--- src/rtl/data_mem_arbiter_pkg.sv ---
`default_nettype none
// ---------------------------------------------------------------------------
// data_mem_arbiter_pkg : shared FSM encoding and requester IDs
// Revision: 1.0
// ---------------------------------------------------------------------------
package data_mem_arbiter_pkg;

  typedef enum logic [1:0] {
    IDLE   = 2'd0,
    ACCESS = 2'd1,
    RESP   = 2'd2
  } state_e;

  localparam logic PORT_CPU = 1'b0;
  localparam logic PORT_DMA = 1'b1;

endpackage
`default_nettype wire

--- src/rtl/data_mem_arbiter_rr_arb2.sv ---
`default_nettype none
// ---------------------------------------------------------------------------
// rr_arb2 : two-port round-robin winner select, one-hot output
// Revision: 1.0
// ---------------------------------------------------------------------------
module rr_arb2
  import data_mem_arbiter_pkg::*;
(
  input  logic [1:0] req,
  input  logic       last_gnt,
  output logic [1:0] win
);

  // On a tie the port that did not win last time takes the grant.
  always_comb begin
    win = 2'b00;
    if (req[PORT_CPU] && (!req[PORT_DMA] || (last_gnt == PORT_DMA))) begin
      win[PORT_CPU] = 1'b1;
    end else if (req[PORT_DMA]) begin
      win[PORT_DMA] = 1'b1;
    end
  end

endmodule
`default_nettype wire

--- src/rtl/data_mem_arbiter.sv ---
`default_nettype none
// ---------------------------------------------------------------------------
// data_mem_arbiter : CPU/DMA round-robin arbiter for a single-port data memory
// Revision: 1.0
// ---------------------------------------------------------------------------
module data_mem_arbiter
  import data_mem_arbiter_pkg::*;
#(
  parameter int DATA_BITS = 32,
  parameter int ADDR_BITS = 32
) (
  input  logic                 clk,
  input  logic                 rst_n,
  input  logic                 req0,
  input  logic                 req1,
  input  logic [ADDR_BITS-1:0] addr0,
  input  logic [ADDR_BITS-1:0] addr1,
  input  logic [DATA_BITS-1:0] wdata0,
  input  logic [DATA_BITS-1:0] wdata1,
  input  logic                 we0,
  input  logic                 we1,
  output logic                 gnt0,
  output logic                 gnt1,
  output logic                 rvalid0,
  output logic                 rvalid1,
  output logic [DATA_BITS-1:0] rdata0,
  output logic [DATA_BITS-1:0] rdata1,
  output logic [ADDR_BITS-1:0] mem_addr,
  output logic [DATA_BITS-1:0] mem_wdata,
  output logic                 mem_write,
  output logic                 mem_read_n,
  input  logic [DATA_BITS-1:0] mem_rdata
);

  state_e                 state_q;
  logic                   last_gnt_q;
  logic                   owner_q;
  logic                   gnt0_q, gnt1_q;
  logic                   rvalid0_q, rvalid1_q;
  logic [DATA_BITS-1:0]   rdata0_q, rdata1_q;
  logic [ADDR_BITS-1:0]   mem_addr_q;
  logic [DATA_BITS-1:0]   mem_wdata_q;
  logic                   mem_write_q;
  logic                   mem_read_n_q;

  logic [1:0]             win;
  logic                   sel_dma;

  rr_arb2 u_rr_arb2 (
    .req      ({req1, req0}),
    .last_gnt (last_gnt_q),
    .win      (win)
  );

  assign sel_dma = win[PORT_DMA];

  always_ff @(posedge clk or negedge rst_n) begin
    if (!rst_n) begin
      state_q      <= IDLE;
      last_gnt_q   <= PORT_DMA;
      owner_q      <= PORT_CPU;
      gnt0_q       <= 1'b0;
      gnt1_q       <= 1'b0;
      rvalid0_q    <= 1'b0;
      rvalid1_q    <= 1'b0;
      rdata0_q     <= '0;
      rdata1_q     <= '0;
      mem_addr_q   <= '0;
      mem_wdata_q  <= '0;
      mem_write_q  <= 1'b0;
      mem_read_n_q <= 1'b1;
    end else begin
      gnt0_q    <= 1'b0;
      gnt1_q    <= 1'b0;
      rvalid0_q <= 1'b0;
      rvalid1_q <= 1'b0;
      case (state_q)
        IDLE: begin
          if (|win) begin
            mem_addr_q   <= sel_dma ? addr1  : addr0;
            mem_wdata_q  <= sel_dma ? wdata1 : wdata0;
            mem_write_q  <= sel_dma ? we1    : we0;
            mem_read_n_q <= 1'b0;
            gnt0_q       <= win[PORT_CPU];
            gnt1_q       <= win[PORT_DMA];
            last_gnt_q   <= sel_dma;
            owner_q      <= sel_dma;
            state_q      <= ACCESS;
          end
        end
        ACCESS: begin
          mem_read_n_q <= 1'b1;
          mem_write_q  <= 1'b0;
          state_q      <= RESP;
        end
        RESP: begin
          // Memory returns read data, or echoes write data, in this cycle.
          if (owner_q == PORT_DMA) begin
            rdata1_q  <= mem_rdata;
            rvalid1_q <= 1'b1;
          end else begin
            rdata0_q  <= mem_rdata;
            rvalid0_q <= 1'b1;
          end
          state_q <= IDLE;
        end
        default: state_q <= IDLE;
      endcase
    end
  end

  assign gnt0       = gnt0_q;
  assign gnt1       = gnt1_q;
  assign rvalid0    = rvalid0_q;
  assign rvalid1    = rvalid1_q;
  assign rdata0     = rdata0_q;
  assign rdata1     = rdata1_q;
  assign mem_addr   = mem_addr_q;
  assign mem_wdata  = mem_wdata_q;
  assign mem_write  = mem_write_q;
  assign mem_read_n = mem_read_n_q;

endmodule
`default_nettype wire
--- config.mk ---
export PLATFORM = asap7
export DESIGN_NAME = data_mem_arbiter
export DESIGN_NICKNAME = d
export VERILOG_FILES = /design/src/rtl/data_mem_arbiter_pkg.sv /design/src/rtl/data_mem_arbiter_rr_arb2.sv /design/src/rtl/data_mem_arbiter.sv
export SDC_FILE = /design/constraint.sdc
export NUM_CORES = 1
export LEC_CHECK = 0
export BUFFER_PORTS_ARGS = -buffer_cell BUFx3_ASAP7_75t_R
export CORE_ASPECT_RATIO = 1.4
export CORE_MARGIN = 1.2
export CORE_UTILIZATION = 52
export CORNER = BC
export CTS_BUF_LIST = BUFx4_ASAP7_75t_R BUFx8_ASAP7_75t_R
export DETAILED_ROUTE_END_ITERATION = 6
export PLACE_DENSITY_LB_ADDON = 0.05
export REMOVE_ABC_BUFFERS = 1
export SLEW_MARGIN = 25
export SYNTH_ARGS = -nofsm -noshare
export SYNTH_HDL_FRONTEND = slang
export SYNTH_SLANG_ARGS = --single-unit
--- constraint.sdc ---
# times in ps, capacitances in fF
create_clock -name clk -period 200 [get_ports clk]
set_input_delay 40 -clock clk [delete_from_list [all_inputs] [get_ports clk]]
set_output_delay 40 -clock clk [all_outputs]
set_load 2 [all_outputs]
==> results.py <==
metrics = {
    "finish": {
        "postLayoutCellArea_sq_um": 138,
        "final_cell_mix": "BUFx3 (311), DFFASRHQNx1 (138), TIEHIx1 (138)",
        "final_common_cell": "BUFx3",
        "antenna_cells": 0,
        "nNetsFinal": 1294,
        "syn_to_final_growth_pct": 43.0,
        "final_cell_count_no_fill": 1259,
        "drive_above_1_share": 0.515,
    },
    "cts": {
        "clock_sinks": 138,
        "cts.repair.resized": 0,
        "numCtsBuffers": 17,
        "clkTransAtPathRegs_ps": 14,
        "htree_num_levels": 4,
        "cts_tree": "built",
        "clk_latency_ps": 57,
        "cts_setup_buffers": 0,
        "root_buffer": "BUFx4",
        "cts_buffer_depth": 2,
    },
    "sta": {
        "worst_pin_slew_ps": 102,
        "fmax_mhz": 5270,
        "relSlewSlack": 0.682,
        "finalHoldViolCount": 0,
        "finalCriticalPeriod_ps": 190,
        "setup_viol": 0,
        "rsz0062_at_grt": "false",
        "post-route-period-util": 0.949,
        "setup_tns_ps": 0,
        "skew_ps": 3.21,
        "maxSlewViolCount": 0,
    },
    "critical_path": {
        "end_kind": "register",
        "startpoint": "state_q[0]",
        "cp.required_ps": 243,
        "r2r-end": "rdata0[0]",
        "timing.rr.start": "state_q[0]",
        "reg2reg_slack_ps": 10,
        "crit_fanout": 33,
        "path_cells": "INVx2 > OR3x2 > INVx3 > AND2x2 > AO21x2",
        "reg2reg_depth": 5,
        "start_kind": "register",
        "critPathBufInv": 2,
        "worstSetupPathType": "register to register",
        "max_stage_delay_ps": 62,
        "cp_slowest_cell": "DFFASRHQNx1",
        "critPathArrivalTime_ps": 232,
        "worst_path_dominant_cell_family": "flip-flops",
    },
    "yosys": {
        "synth_simple_gate_area_frac": 0.126,
        "synth_compound_area_frac": 0.227,
        "synthXorXnorAreaFrac": 0,
        "synth_comb_area_leader": "compound AO/OA/AOI/OAI gates",
        "ys_top_cells_by_area": "DFFASRHQNx1 (54%), OA22x2 (9.7%), AO21x1 (9.3%)",
        "synth_fa_ha_area_frac": 0,
        "ys_warn_count": 1,
        "synth.cell_area_sq_um": 96.4,
        "avgSynthCellArea_sq_um": 0.146,
        "synth.distinct_cells": 24,
        "ys_seq_elements": 138,
        "yosysSeqAreaShare": 0.543,
        "synth_cells": 658,
        "yosysTopAreaCell": "DFFASRHQNx1",
        "synth_top_area_frac": 0.543,
    },
    "global_route": {
        "grt_pass1_wl_um": 3750,
        "m2_usage": 0.243,
        "grt_busiest_layer": "M2",
        "grt-ovfl-total": 0,
        "track_usage": 0.115,
        "grt_util_m4": 0.0581,
        "grt_max_degree": 52,
        "use_m3": 0.213,
        "first_global_vias": 7316,
    },
    "route": {
        "wirelength_um": 2440,
        "route.detailed.drc": 0,
        "wl_m4_um": 354,
        "drt_iter0_drc": 196,
        "drtAntennaViolNets": 0,
        "wl_m3_um": 1110,
        "wl_m2_um": 789,
        "routed_via_density": 6.09,
        "via_count": 7669,
        "wire_per_inst_um": 1.94,
        "first_pass_iters": 4,
    },
    "flow_run": {
        "drv_cap": 0,
    },
    "place": {
        "dp_hpwl_um": 1860,
        "placed_area_sq_um": 131,
        "io_buffers": 299,
        "gp_congestion": 0.565,
        "placed_cells": 1192,
    },
    "status": {
        "outcome": "complete, no violations",
    },
    "die": {
        "core_area_sq_um": 182,
        "floorplan.rows": 59,
        "die_width_um": 13.9,
        "dieHeight_um": 18.5,
        "start_util": 0.528,
        "die_area_sq_um": 257,
        "ioPinCount": 300,
    },
    "pwr": {
        "cellPowerDensity_nw_per_um2": 43500,
        "p_leak_nw": 68.8,
        "peakVddDrop_mv": 10.9,
    },
    "hold_path": {
        "hold_class": "primary input to register",
        "worstHoldEndpoint": "rdata1[14]",
        "holdCritStartpoint": "mem_rdata[14]",
        "min_path_cells": 3,
    },
}
[how the worst max path moves through the flow]
stage	to	slack, ps	cells after the start
final	rdata0[0]	10	5
after global routing	rdata0[0]	0.4	5
after CTS	rdata0[0]	12	5
after detailed placement	rdata0[5]	14	5
after global placement	rdata0[5]	16	5
after floorplan	mem_write	-99	4
[repair_timing]
item,4_1_cts,5_1_grt
setup endpoints to repair,0,0
hold buffers,34,1
endpoints found under the hold margin,58,2
[layout make-up]
type | count | area, sq um
Inverter | 141 | 6.24
Multi-Input combinational cell | 336 | 34.0
Clock buffer | 19 | 3.18
Clock inverter | 13 | 1.34
Timing Repair Buffer | 356 | 31.2
Tie cell | 138 | 6.04
Sequential cell | 138 | 52.3
Fill cell | 952 | 44.6
Tap cell | 118 | 3.44
[per-layer routing]
| metal | vias up | part of all wire |
|---|---|---|
| M3 | 631 | 0.45 |
| M6 | 0 | 0 |
| M2 | 3994 | 0.32 |
| M5 | 0 | 0.079 |
| M4 | 170 | 0.14 |
| M1 | 2874 | - |
| M7 | - | 0 |
[cells in the mapped netlist]
cell and number:
OAI22x1 1, NOR2x1 32, AO21x2 27, AND3x1 2
INVx1 137, OAI21x1 1, OA21x2 3, BUFx4f 3
DFFASRHQNx1 138, BUFx2 24, OR3x2 1, AOI21x1 1
NAND3x2 1, BUFx3 9, BUFx6f 6, OA22x2 64
AO32x1 1, AO21x1 103, INVx3 1, OR2x6 1
INVx2 3, OR2x2 2, TIEHIx1 1, AND2x2 96
[report_power, final]
part,switching (mW),internal [mW]
Clock,0.435,0.449
Combinational,1.42,1.69
Sequential,0.218,1.78
Total,2.07,3.92
[registers in the layout, indices dropped and copies added, names as in the netlist]
name / cells
gnt1: 1
gnt0: 1
rdata1: 32
mem_read_n: 1
rvalid1: 1
owner_q: 1
mem_addr: 32
mem_write: 1
rvalid0: 1
mem_wdata: 32
rdata0: 32
state_q: 2
last_gnt_q: 1
[cells by family after synthesis]
family                 after synthesis
AND/OR/NAND/NOR                    135
flip-flops                         138
buffers and inverters              183
other                                1
AO/OA/AOI/OAI                      201
[through the flow]
| stage | hold WS [ps] | power (mW) | util | worst slack (ps) |
|---|---|---|---|---|
| global placement | 40.0 | 5.10 | 0.717 | 16.2 |
| floorplan | 14.2 | 4.01 | - | -98.5 |
| finish | 5.27 | 6.00 | 0.756 | 10.2 |
| detailed placement | 39.2 | 5.13 | 0.717 | 14.1 |
| global route | 1.64 | 6.20 | 0.756 | 0.362 |
| CTS | 1.32 | 6.02 | 0.755 | 11.7 |
[worst reg2reg max path: cells and delay by family, from the launching register on]
kind	cells	stage delay, ps
flops	1	62
simple gates	2	60
buf+inv	2	42
compound gates	1	12
(Power assumes the default switching activity.)
